## src/rtl/disk_chan_pkg.sv

```systemverilog
// disk_chan_pkg: shared status/control bit positions and transfer FSM states for the host sector channel
package disk_chan_pkg;
   localparam int SR_RD_A  = 17;
   localparam int SR_RD_B  = 18;
   localparam int SR_WR_A  = 20;
   localparam int SR_WR_B  = 21;
   localparam int SR_ACK   = 16;
   localparam int SR_OWNER = 22;
   localparam int CR_DONE  = 4;
   localparam int CR_ERR   = 3;
   localparam logic [31:0] SR_REQ_MASK = (32'd1 << SR_RD_A) | (32'd1 << SR_RD_B) | (32'd1 << SR_WR_A) | (32'd1 << SR_WR_B);
   localparam logic [31:0] CR_ABORT = (32'd1 << CR_DONE) | (32'd1 << CR_ERR);
   typedef enum logic [2:0] {ST_IDLE, ST_FWD, ST_WAIT_DONE, ST_ABORT, ST_RELEASE} xfer_state_t;
   function automatic logic has_req(input logic [31:0] sr);
      return sr[SR_WR_B] | sr[SR_WR_A] | sr[SR_RD_B] | sr[SR_RD_A];
   endfunction
endpackage

```

## src/rtl/disk_xfer_arbiter_rr_arb2.sv

```systemverilog
// rr_arb2: two-way round-robin pick
// ports: clk, rst_n (sync, active-low); req[1:0] requests; upd/id load the last-granted id; pick = chosen client
module rr_arb2 (
   input  logic       clk,
   input  logic       rst_n,
   input  logic [1:0] req,
   input  logic       upd,
   input  logic       id,
   output logic       pick
);
   logic last;
   // last starts at 1 so client 0 wins the first contention
   always_ff @(posedge clk)
      if (!rst_n) last <= 1'b1;
      else if (upd) last <= id;
   assign pick = &req ? !last : req[1];
endmodule

```

## src/rtl/disk_xfer_arbiter.sv

```systemverilog
// disk_xfer_arbiter: shares the host sector-transfer channel between two disk-controller clients
// ports: clk, rst_n (sync, active-low); cli_sr/cli_cr status/control per client; cli_data_in + cli_clkin read path,
//        cli_data_out + cli_clkout write path; host_sr/host_cr host words; host_data_in/host_clkin,
//        host_data_out/host_clkout host byte streams; grant_id current owner; busy transaction in flight
module disk_xfer_arbiter
   import disk_chan_pkg::*;
#(
   parameter logic [23:0] TIMEOUT_CYCLES = 24'd12_000_000
) (
   input  logic        clk,
   input  logic        rst_n,
   input  logic [31:0] cli_sr       [0:1],
   output logic [31:0] cli_cr       [0:1],
   output logic [7:0]  cli_data_in,
   output logic        cli_clkin    [0:1],
   input  logic [7:0]  cli_data_out [0:1],
   output logic        cli_clkout   [0:1],
   output logic [31:0] host_sr,
   input  logic [31:0] host_cr,
   input  logic [7:0]  host_data_in,
   input  logic        host_clkin,
   output logic [7:0]  host_data_out,
   input  logic        host_clkout,
   output logic        grant_id,
   output logic        busy
);
   localparam logic [23:0] WD_LAST = TIMEOUT_CYCLES - 24'd1;
   xfer_state_t st;
   logic owner, aborted, pick, release_ok, wd_expired, pass, abort_drive, unused_hi;
   logic [1:0] req;
   logic [23:0] wd_cnt;
   logic [31:0] own_sr, fwd_sr, abt_sr;
   assign req = {has_req(cli_sr[1]), has_req(cli_sr[0])};
   assign own_sr = cli_sr[owner];
   assign fwd_sr = {9'b0, owner, own_sr[SR_OWNER-1:0]};
   // after a forced abort the host sees the request withdrawn and acknowledged
   assign abt_sr = (fwd_sr & ~SR_REQ_MASK) | (32'd1 << SR_ACK);
   assign release_ok = !host_cr[CR_DONE] && !req[owner];
   assign wd_expired = TIMEOUT_CYCLES != 24'd0 && wd_cnt == WD_LAST;
   assign pass = st == ST_WAIT_DONE || (st == ST_RELEASE && !aborted);
   assign abort_drive = st == ST_ABORT || (st == ST_RELEASE && aborted && req[owner]);
   assign grant_id = owner;
   assign cli_data_in = host_data_in;
   assign host_data_out = cli_data_out[owner];
   assign unused_hi = ^{cli_sr[0][31:SR_OWNER], cli_sr[1][31:SR_OWNER]};
   rr_arb2 u_rr (
      .clk  (clk),
      .rst_n(rst_n),
      .req  (req),
      .upd  (st == ST_RELEASE && release_ok),
      .id   (owner),
      .pick (pick)
   );
   always_ff @(posedge clk)
      if (!rst_n) begin
         st      <= ST_IDLE;
         owner   <= 1'b0;
         aborted <= 1'b0;
         wd_cnt  <= '0;
         host_sr <= '0;
         busy    <= 1'b0;
      end else
         case (st)
            ST_IDLE:
               if (|req) begin
                  owner   <= pick;
                  aborted <= 1'b0;
                  wd_cnt  <= '0;
                  busy    <= 1'b1;
                  st      <= ST_FWD;
               end
            ST_FWD: begin
               host_sr <= fwd_sr;
               st      <= ST_WAIT_DONE;
            end
            ST_WAIT_DONE: begin
               host_sr <= fwd_sr;
               wd_cnt  <= wd_cnt == WD_LAST ? wd_cnt : wd_cnt + 24'd1;
               st      <= host_cr[CR_DONE] ? ST_RELEASE : wd_expired ? ST_ABORT : ST_WAIT_DONE;
            end
            ST_ABORT: begin
               host_sr <= abt_sr;
               aborted <= 1'b1;
               st      <= ST_RELEASE;
            end
            ST_RELEASE:
               if (release_ok) begin
                  host_sr[SR_OWNER:SR_ACK] <= '0;
                  busy <= 1'b0;
                  st   <= ST_IDLE;
               end else host_sr <= aborted ? abt_sr : fwd_sr;
            default: st <= ST_IDLE;
         endcase
   for (genvar g = 0; g < 2; g++) begin : g_cli
      assign cli_clkin[g]  = host_clkin & busy & (owner == 1'(g));
      assign cli_clkout[g] = host_clkout & busy & (owner == 1'(g));
      assign cli_cr[g] = owner != 1'(g) ? '0 : pass ? host_cr : abort_drive ? CR_ABORT : '0;
   end
endmodule

```

## config.mk

```make
export PLATFORM = ihp-sg13g2
export DESIGN_NAME = disk_xfer_arbiter
export DESIGN_NICKNAME = d
export VERILOG_FILES = /design/src/rtl/disk_chan_pkg.sv /design/src/rtl/disk_xfer_arbiter_rr_arb2.sv /design/src/rtl/disk_xfer_arbiter.sv
export SDC_FILE = /design/constraint.sdc
export NUM_CORES = 1
export LEC_CHECK = 0
export BUFFER_PORTS_ARGS = -buffer_cell sg13g2_buf_2
export CAP_MARGIN = 20
export CORE_ASPECT_RATIO = 0.6
export CORE_MARGIN = 30
export CORE_UTILIZATION = 48
export DETAILED_ROUTE_END_ITERATION = 8
export PLACE_DENSITY = 0.88
export SLEW_MARGIN = 10
export SYNTH_ARGS = -nofsm -noshare
export SYNTH_HDL_FRONTEND = slang
export SYNTH_SLANG_ARGS = --single-unit
```

## constraint.sdc

```tcl
create_clock -name clk -period 1.5 [get_ports clk]
set_input_delay 0.225 -clock clk [delete_from_list [all_inputs] [get_ports clk]]
set_output_delay 0.225 -clock clk [all_outputs]
set_load 0.05 [all_outputs]
```

==> results.md, run 1 <==
* Syn-to-layout area delta at 40.20%
* Fillers at 695
* Tap cells at 0
* Crit path time final at about 1.4 ns
* Antenna diodes at 0
* First-pass GRT wire length at 33200 um
* GP Congestion at between 0.6 and 0.7
* Worst-path maximum fanout at 8
* Core Footprint at 0.01501 mm^2
* CTS sink cnt at between 50 and 60
* Utilization after layout at about two thirds
* Worst Tran Pin Value at 0.2725 ns
* Initial Util at 48.58%
* Clk pwr share at 17.0%
* Nets at around 900
* WS Path Type: flop to primary output
* Max-fanout violation count at 0
* Gr ovfl total at 0
* TNS Setup at 0 ns
* Endpoints failing hold at 0
* Post-CTS Hold Fix Bufs at 0
* Final Cycle Share at 96.50%
* Leakage at between 300 and 400 nW
* Slowest CP cell: dfrbpq_2
* CTS Buffer Depth at 2
* Die area at 0.03407 mm^2
* Post-detailed-route count of antenna-violating nets at 0
* Height of the die at about 160 um
* Rel. slew slack at approximately nine tenths
* 1st-iter DRT viols at roughly 330
* I/O Buffers at 196
* CP Cell Sequence: nor2b_2 > a21oi_2 > nor3_2 > buf_2 > buf_8 > buf_1 > and2_1 > buf_4
* Worst-path clk slew at 0.03 ns
* Post-synthesis register bit count at 54
* Fin cells at 794
* Synthesized area per cell at 14.25 um^2
* Worst path required time at 1.27 ns
* Pre-antenna DRT Iters at 4
* Vias in the first global route at 4552
* Max-slew violation count at 0
* Logic pwr share at around 35%
* Max Fclk at 690.8 MHz
* Switching pwr at 0.001538 W
* HP Class: input port to flop
* Ratio of cells with drive above 1 in the final layout at between 30% and 40%
* Gr usage total at 8.551%
* Std cell rows at 25
* DRC at 0
* Outcome: completed
* Ys Warns at 1
* Drt wl/cell at 29.41 um
* Post-DP HPWL at 19280 um
* Endpoints failing setup at 0
* Via count at 4566
* Mapped Area at 0.007294 mm^2
* Seq pwr share at 47.6%
* DRT Wirelength at approximately 23000 um
* Initial antenna violation count at 0
* CP Launch Type: flop
* DP Cell Count at ~780
* Sequential-to-total area share from yosys stat at 36.27%
* CTS tree: built
* H-tree Lvls at 3
* Cells after synthesis at between 500 and 600
* Pin count of the biggest net entering global routing at 9
* Critical Path End Type: primary output
* Crit path arrival time at roughly 1.2 ns
* PwrDens at 462.3 mW/mm^2
* P_int at 0.003189 W
* Routed vias/inst at 5.751
* Root buffer cell: buf_8
* Area post-placement at 0.009529 mm^2
* Io pins at between 200 and 250
* CTS Buf Count at 9
* Max_cap viols at 0
* Cell area after layout at 0.01023 mm^2
* Switching portion of total power at approximately a third
* Clock Skews at 0.003334 ns
* Yosys cell types at 37
* Chip width at 219.1 um
* Peak supply drop at 0.01582 V
* Worst stage delay on the critical path at ~0.2 ns
* Worst-Skew Late Latency at 0.18 ns
power by group through the flow:
stage	Sequential, W	Combinational, W	Clock, W
floorplan	0.00246	0.000873	0
global placement	0.00225	0.00152	0
detailed placement	0.00226	0.00157	0
CTS	0.00225	0.00160	0.000825
global route	0.00226	0.00178	0.000877
finish	0.00225	0.00167	0.000805
critical path, delay by kind of cell, from the launching register on:
kind / cells / cell delay (ns)
simple gates: 3 / 0.36
compound gates: 1 / 0.06
flops: 1 / 0.20
buf+inv: 4 / 0.42
layout by cell type, fill, tap and decap left out, types with 2 or more instances in the layout:
cell type,count
buf_8,26
buf_4,21
o21ai_1,23
nand4_1,25
or4_1,4
nor3_1,5
a21o_1,2
nand2_2,2
nor4_2,4
xnor2_1,2
tielo,9
tiehi,54
nor4_1,18
nand3_1,29
nor2b_2,3
or3_1,8
and3_1,8
dfrbpq_2,4
dfrbpq_1,50
nor2_1,60
a21oi_2,7
nand2b_1,3
nor2b_1,3
and2_1,69
nor2_2,4
xor2_1,9
nand2_1,19
a21oi_1,14
mux2_1,36
nor3_2,3
a22oi_1,7
buf_2,176
or2_1,2
buf_1,55
nand3b_1,17
inv_1,11
final timing paths:
path / start / to / slack (ns) / depth (start not counted)
worst max register to register: st[1] / host_sr[7] / 0.10 / 8
worst min-delay path: host_cr[4] / st[2] / 0.32 / 3
worst min register to register: host_sr[17] / host_sr[17] / 0.32 / 2
worst max-delay path: st[1] / cli_cr[34] / 0.05 / 8
cell families (layout without fill, tap and decap cells):
kind of cell,after synthesis,count (layout),share of synthesized area [%]
buffers and inverters,68,289,7.811
AOI/OAI and AO/OA,53,53,7.235
muxes,36,36,8.956
xor gates and xnor gates,11,11,2.189
and+or+nand+nor,288,288,37.34
other,2,63,0.1990
DFF,54,54,36.27
Yosys cell counts, drive strengths merged:
cell	instances	area share [%]
and4	1	0.20
or3	8	1.4
nor3	8	1.1
dfrbpq	54	36
or4	4	0.80
a21oi	21	3.0
nand2	21	2.2
tielo	1	0.10
and3	8	1.4
nand4	25	3.7
and2	70	8.7
tiehi	1	0.10
nand2b	3	0.37
nand3	29	3.6
mux2	36	9.0
o21ai	23	2.9
nand3b	17	3.0
buf	59	7.1
inv	9	0.67
xor2	9	1.8
a21o	2	0.35
nor2b	6	0.80
nor2	64	6.4
a22oi	7	1.0
xnor2	2	0.40
or2	2	0.25
nor4	22	3.4
flip-flops by register name, summed over array words and instances (netlist names):
signal / flops
st: 3
busy: 1
host_sr: 23
wd_cnt: 24
u_rr.last: 1
aborted: 1
grant_id: 1
what timing repair did:
item | in CTS | in global routing
pin swaps | 0 | 2
gates resized for setup | 37 | 40
setup buffers | 1 | 3
endpoints found under the setup margin | 57 | 74
cloned | 0 | 0
metal layers:
metal	wire length (um)	up-vias	global-route usage, %	part of all wire [%]
Metal1	-	2303	-	-
Metal2	11460	2133	20.19	49
Metal3	11190	128	14.52	48
Metal4	690	2	0.1298	3.0
Metal5	15	-	0	0.064
through the flow:
stage | power [W] | worst slack (ns) | hold WS, ns
CTS | 0.004670 | 0.004854 | 0.3142
global route | 0.004920 | -0.03208 | 0.3133
floorplan | 0.003334 | 0.03107 | 0.2870
finish | 0.004728 | 0.05250 | 0.3200
detailed placement | 0.003832 | -0.1072 | 0.3186
global placement | 0.003773 | 0.04978 | 0.3070
final cells by class:
class	instances	area, um^2	share of cell area [%]
Clock buffer	9	212.3	2.076
Clock inverter	2	10.89	0.1065
Inverter	9	48.99	0.4791
Multi-Input combinational cell	388	4142	40.51
Sequential cell	54	2653	25.94
Tie cell	63	457.2	4.471
Timing Repair Buffer	269	2702	26.42
(Power assumes the default switching activity.)
==> run 2: changes to the inputs <==
--- a/config.mk
+++ b/config.mk
@@ -7,7 +7,7 @@
 export LEC_CHECK = 0
 export BUFFER_PORTS_ARGS = -buffer_cell sg13g2_buf_2
 export CAP_MARGIN = 20
-export CORE_ASPECT_RATIO = 0.6
+export CORE_ASPECT_RATIO = 2
 export CORE_MARGIN = 30
 export CORE_UTILIZATION = 48
 export DETAILED_ROUTE_END_ITERATION = 8
==> results.md, run 2 (same netlist as run 1, synthesis figures left out) <==
* Outcome: completed
* Final Cycle Share at between 90% and 100%
* Commonest non-fill, non-tap cells in the layout: buf_2 (186), and2_1 (69), nor2_1 (62)
* Max-slew violation count at 0
* CTS sink cnt at 54
* WS Path Type: flop to primary output
* Endpoints failing setup at 0
* Final WS setup at 0.06671 ns
* Logic pwr share at 34.5%
* Leakage at 382.0 nW
* Antenna diodes at 0
* First-pass GRT wire length at ~32000 um
* Chip width at ~150 um
* Gr ovfl total at 0
* Min-delay src: rst_n
* Post-DP HPWL at 18860 um
* Worst-path clk slew at 0.03 ns
* Reg2reg start: st[1]
* Switching pwr at 0.001491 W
* Worst Tran Pin Value at 0.3482 ns
* I/O Buffers at between 150 and 200
* CP Launch Type: flop
* Worst Hold End: u_rr.last
* Height of the die at 234.3 um
* PwrDens at 465.4 mW/mm^2
* CP Cell Sequence: nor2_1 > a21oi_2 > nor3_1 > buf_2 > buf_2 > and2_1 > buf_2
* Seq pwr share at 48.5%
* Worst-Skew Late Latency at 0.18 ns
* CP delay by family, top: buffers and inverters
* Clock Skews at 0.006586 ns
* CTS Buffer Depth at 2
* Nets at 915
* Std cell rows at 46
* 1st-iter DRT viols at 263
* DRC at 0
* Worst r2r path cells at 8
* Largest register FFs at 24
* Worst path required time at 1.27 ns
* Root buffer cell: buf_8
* Slowest CP cell: dfrbpq_1
* R2r setup slk at about 0.090 ns
* H-tree Lvls at 3
* Io pins at 242
* Routed vias/inst at 5.657
* Via count at 4475
* Max_cap viols at 0
* CTS tree: built
* Crit path time final at 1.433 ns
* Top flop regs: wd_cnt (24), host_sr (23), st (3)
* Max Fclk at 697.7 MHz
* Pre-antenna DRT Iters at 4
* Clk pwr share at 17.0%
* Pin count of the biggest net entering global routing at 9
* Max-fanout violation count at 0
* Setup WS pre-CTS at between 0.02 and 0.03 ns
* Commonest non-fill, non-tap cell in the layout: buf_2
* Critical Path End Type: primary output
* DRT Wirelength at 22450 um
* Gr usage total at 8.344%
* CTS Buf Count at 9
* Hold depth at 2
* GP Congestion at 0.6480
* Core Footprint at 0.01511 mm^2
* Tap cells at 0
* Crit path arrival time at 1.21 ns
* Endpoints failing hold at 0
* Worst r2r dst: wd_cnt[22]
* HP Class: input port to flop
* Rel. slew slack at 86.11%
* Syn-to-layout area delta at 36.34%
* Buf/Inv on CP at 3
* Top reg by flops: wd_cnt
* Worst stage delay on the critical path at 0.21 ns
* Utilization after layout at 65.83%
* Top cell by count, worst path: buf_2
* Peak supply drop at 0.008278 V
* Initial Util at 48.28%
* Initial antenna violation count at 0
* Ratio of cells with drive above 1 in the final layout at between 30% and 40%
* Vias in the first global route at between 4000 and 5000
* P_int at 0.003136 W
* Switching portion of total power at between 30% and 40%
* Die area at 0.03449 mm^2
* Drt wl/cell at between 20 and 30 um
* Worst-path maximum fanout at 8
* Post-CTS Hold Fix Bufs at 0
* CP Launch Point: aborted
* Post-detailed-route count of antenna-violating nets at 0
[run 2: worst max-delay path by stage]
stage	end	slack, ns	cells past startpoint
final	cli_cr[63]	0.07	7
after global routing	cli_cr[18]	-0.02	7
after CTS	cli_cr[35]	0.02	7
after detailed placement	cli_cr[18]	0.03	7
after global placement	cli_cr[35]	0.07	8
after floorplan	cli_cr[36]	0.03	6
[run 2: layout make-up]
cell class | instances | area [um^2]
clock buffer | 9 | 212.3
clock inverter | 2 | 10.89
multi-input combinational | 388 | 4115
sequential | 54 | 2651
inverter | 9 | 48.99
tie | 63 | 457.2
timing repair buffer | 266 | 2449
fill | 790 | 5162
[run 2: power groups by stage]
stage / registers [W] / logic [W] / clock network [W]
6_report: 0.00225 / 0.00160 / 0.000786
5_1_grt: 0.00226 / 0.00170 / 0.000846
4_1_cts: 0.00224 / 0.00156 / 0.000796
3_5_place_dp: 0.00226 / 0.00155 / 0
3_3_place_gp: 0.00225 / 0.00151 / 0
2_1_floorplan: 0.00246 / 0.000873 / 0
[run 2: metal layers]
layer / global-route usage (%) / vias up / routed length [um]
Metal3: 14.91 / 116 / 11690
Metal5: 0 / - / 0
Metal2: 18.70 / 2062 / 10130
Metal1: - / 2297 / -
Metal4: 0.1318 / 0 / 625
[run 2: worst register-to-register path, stage delays in order (launching register included)]
cell	delay, ns
dfrbpq_2	0.21
nor2b_2	0.14
buf_2	0.12
nand2_2	0.08
o21ai_1	0.14
o21ai_1	0.14
buf_2	0.14
nor3_1	0.12
mux2_1	0.20
[run 2: repair_timing]
action,CTS,global route
resized for setup,8,37
hold endpoints to repair,0,0
pin swaps,0,1
endpoints found under the setup margin,58,57
setup buffers,1,3
[run 2: per-stage QoR]
stage	power, W	std cells	setup TNS, ns	area (um^2)	hold slack [ns]
2_1_floorplan	0.003334	573	0	7744	0.2870
3_3_place_gp	0.003769	776	0	9493	0.3007
5_1_grt	0.004810	791	-0.1315	9945	0.2610
4_1_cts	0.004600	788	0	9738	0.2554
6_report	0.004628	791	0	9945	0.2708
3_5_place_dp	0.003809	776	0	9493	0.3028
==> run 3: changes to the inputs <==
--- a/config.mk
+++ b/config.mk
@@ -11,7 +11,7 @@
 export CORE_MARGIN = 30
 export CORE_UTILIZATION = 48
 export DETAILED_ROUTE_END_ITERATION = 8
-export PLACE_DENSITY = 0.88
+export PLACE_DENSITY = 0.83
 export SLEW_MARGIN = 10
 export SYNTH_ARGS = -nofsm -noshare
 export SYNTH_HDL_FRONTEND = slang
==> results.md, run 3 (same netlist as run 1, synthesis figures left out) <==
* Ratio of cells with drive above 1 in the final layout at roughly a third
* Crit path time final at about 1.4 ns
* Io pins at 242
* Endpoints failing hold at 0
* Max Fclk at between 600 and 700 MHz
* Gr ovfl total at 0
* Routed vias/inst at 5.714
* Grt Metal4 use at 0.09224%
* Min-delay src: rst_n
* Clock Skews at 0.003496 ns
* Post-DP HPWL at 18660 um
* 1st-iter DRT viols at ~280
* Crit path arrival time at 1.21 ns
* H-tree Lvls at 3
* Nets at 919
* Worst r2r path cells at 10
* Initial antenna violation count at 0
* Worst r2r dst: wd_cnt[13]
* Top reg by flops: wd_cnt
* Chip width at 147.2 um
* GP Congestion at 0.6495
* Peak supply drop at 0.006836 V
* R2r setup slk at 0.09 ns
* Worst path required time at 1.27 ns
* CTS tree: built
* Final Cycle Share at 95.63%
* Antenna diodes at 0
* Critical Path End Type: primary output
* GR Util Metal2 at 17.91%
* Core Footprint at about 0.015 mm^2
* Max-fanout violation count at 0
* Largest register FFs at 24
* WS Path Type: flop to primary output
* CTS sink cnt at 54
* Outcome: completed
* Leakage at between 300 and 400 nW
* PwrDens at 463.1 mW/mm^2
* Commonest non-fill, non-tap cell in the layout: buf_2
* Post-CTS Hold Fix Bufs at 0
* HP Class: input port to flop
* Via count at 4543
* Pre-antenna DRT Iters at 5
* DRT Wirelength at 22500 um
* DP Cell Count at 773
* Tap cells at 0
* TNS Setup at 0 ns
* Post-detailed-route count of antenna-violating nets at 0
* Std cell rows at 46
* Hold depth at 2
* Root buffer cell: buf_8
* Worst-Skew Late Latency at approximately 0.18 ns
* Worst Hold End: u_rr.last
* Height of the die at 234.3 um
* GRT busiest layer: Metal2
* Rel. slew slack at between 80 and 90%
* CTS Buffer Depth at 2
* Fillers at 786
* Worst-path maximum fanout at 5
* Gr usage total at roughly 8.3%
* Fin Hold WS at ~0.25 ns
* Max_cap viols at 0
* Worst-path clk slew at 0.03 ns
* Worst Tran Pin Value at around 0.30 ns
* CP Launch Type: flop
* Die area at 0.03449 mm^2
* Pin count of the biggest net entering global routing at 9
* Drt wl/cell at 28.30 um
* Endpoints failing setup at 0
* DRC at 0
* Vias in the first global route at 4345
* Commonest non-fill, non-tap cells in the layout: buf_2 (196), and2_1 (68), nor2_1 (60)
* Max-slew violation count at 0
* Initial Util at ~48%
* CTS Buf Count at 9
* Syn-to-layout area delta at 37.61%
* Reg2reg start: st[1]
* Fin cells at 795
* Top flop regs: wd_cnt (24), host_sr (23), st (3)
* First-pass GRT wire length at 31200 um
* Metal3 usage in global routing at 15.35%
* I/O Buffers at about 200
==> run 3: worst max path at each step <==
stage	startpoint	end	slack [ns]	depth (start not counted)
6_report	st[1]	cli_cr[17]	0.07	8
5_1_grt	wd_cnt[16]	wd_cnt[13]	-0.02	8
4_1_cts	cli_sr[52]	cli_cr[35]	0.006	8
3_5_place_dp	cli_sr[20]	wd_cnt[23]	0.0004	8
3_3_place_gp	cli_sr[52]	cli_cr[35]	0.06	8
2_1_floorplan	grant_id	cli_cr[36]	0.03	6
==> run 3: worst max-delay path, stage by stage (launching register included) <==
cell	delay (ns)
dfrbpq_2	0.21
nor2b_2	0.13
a21oi_2	0.05
nor2_2	0.07
and2_2	0.14
buf_8	0.09
buf_1	0.08
and2_1	0.10
buf_2	0.16
==> run 3: layout make-up <==
type	count	area [um^2]	share of cell area [%]
tie cells	63	457.2	4.555
clock inverters	2	10.89	0.1085
clock buffers	9	212.3	2.115
multi-input cells	388	4133	41.18
flip-flops and latches	54	2649	26.39
inverters	9	48.99	0.4881
repair buffers	270	2526	25.16
==> run 3: power by group <==
group	internal [W]	switching, W
Combinational	0.000533	0.00108
Sequential	0.00216	0.0000851
Clock	0.000445	0.000344
Total	0.00314	0.00151
==> run 3: timing repair <==
action | CTS | global route
resized for setup | 16 | 31
endpoints found under the setup margin | 53 | 62
gates cloned | 0 | 0
setup buffers | 0 | 12
pin swaps | 0 | 3
==> run 3: metal layers <==
metal | vias to the layer above | wire length, um
Metal5 | - | 22
Metal4 | 4 | 775
Metal3 | 150 | 12010
Metal2 | 2086 | 9694
Metal1 | 2303 | -
==> run 3: stage by stage <==
| stage | setup slack, ns | util [%] | area [um^2] | power [W] |
|---|---|---|---|---|
| 6_report | 0.06555 | 66.44 | 10040 | 0.004649 |
| 5_1_grt | -0.02484 | 66.44 | 10040 | 0.004816 |
| 4_1_cts | 0.005835 | 64.76 | 9783 | 0.004604 |
| 3_5_place_dp | 0.0003679 | 62.80 | 9488 | 0.003806 |
| 3_3_place_gp | 0.06004 | 62.80 | 9488 | 0.003770 |
| 2_1_floorplan | 0.03107 | - | 7744 | 0.003334 |
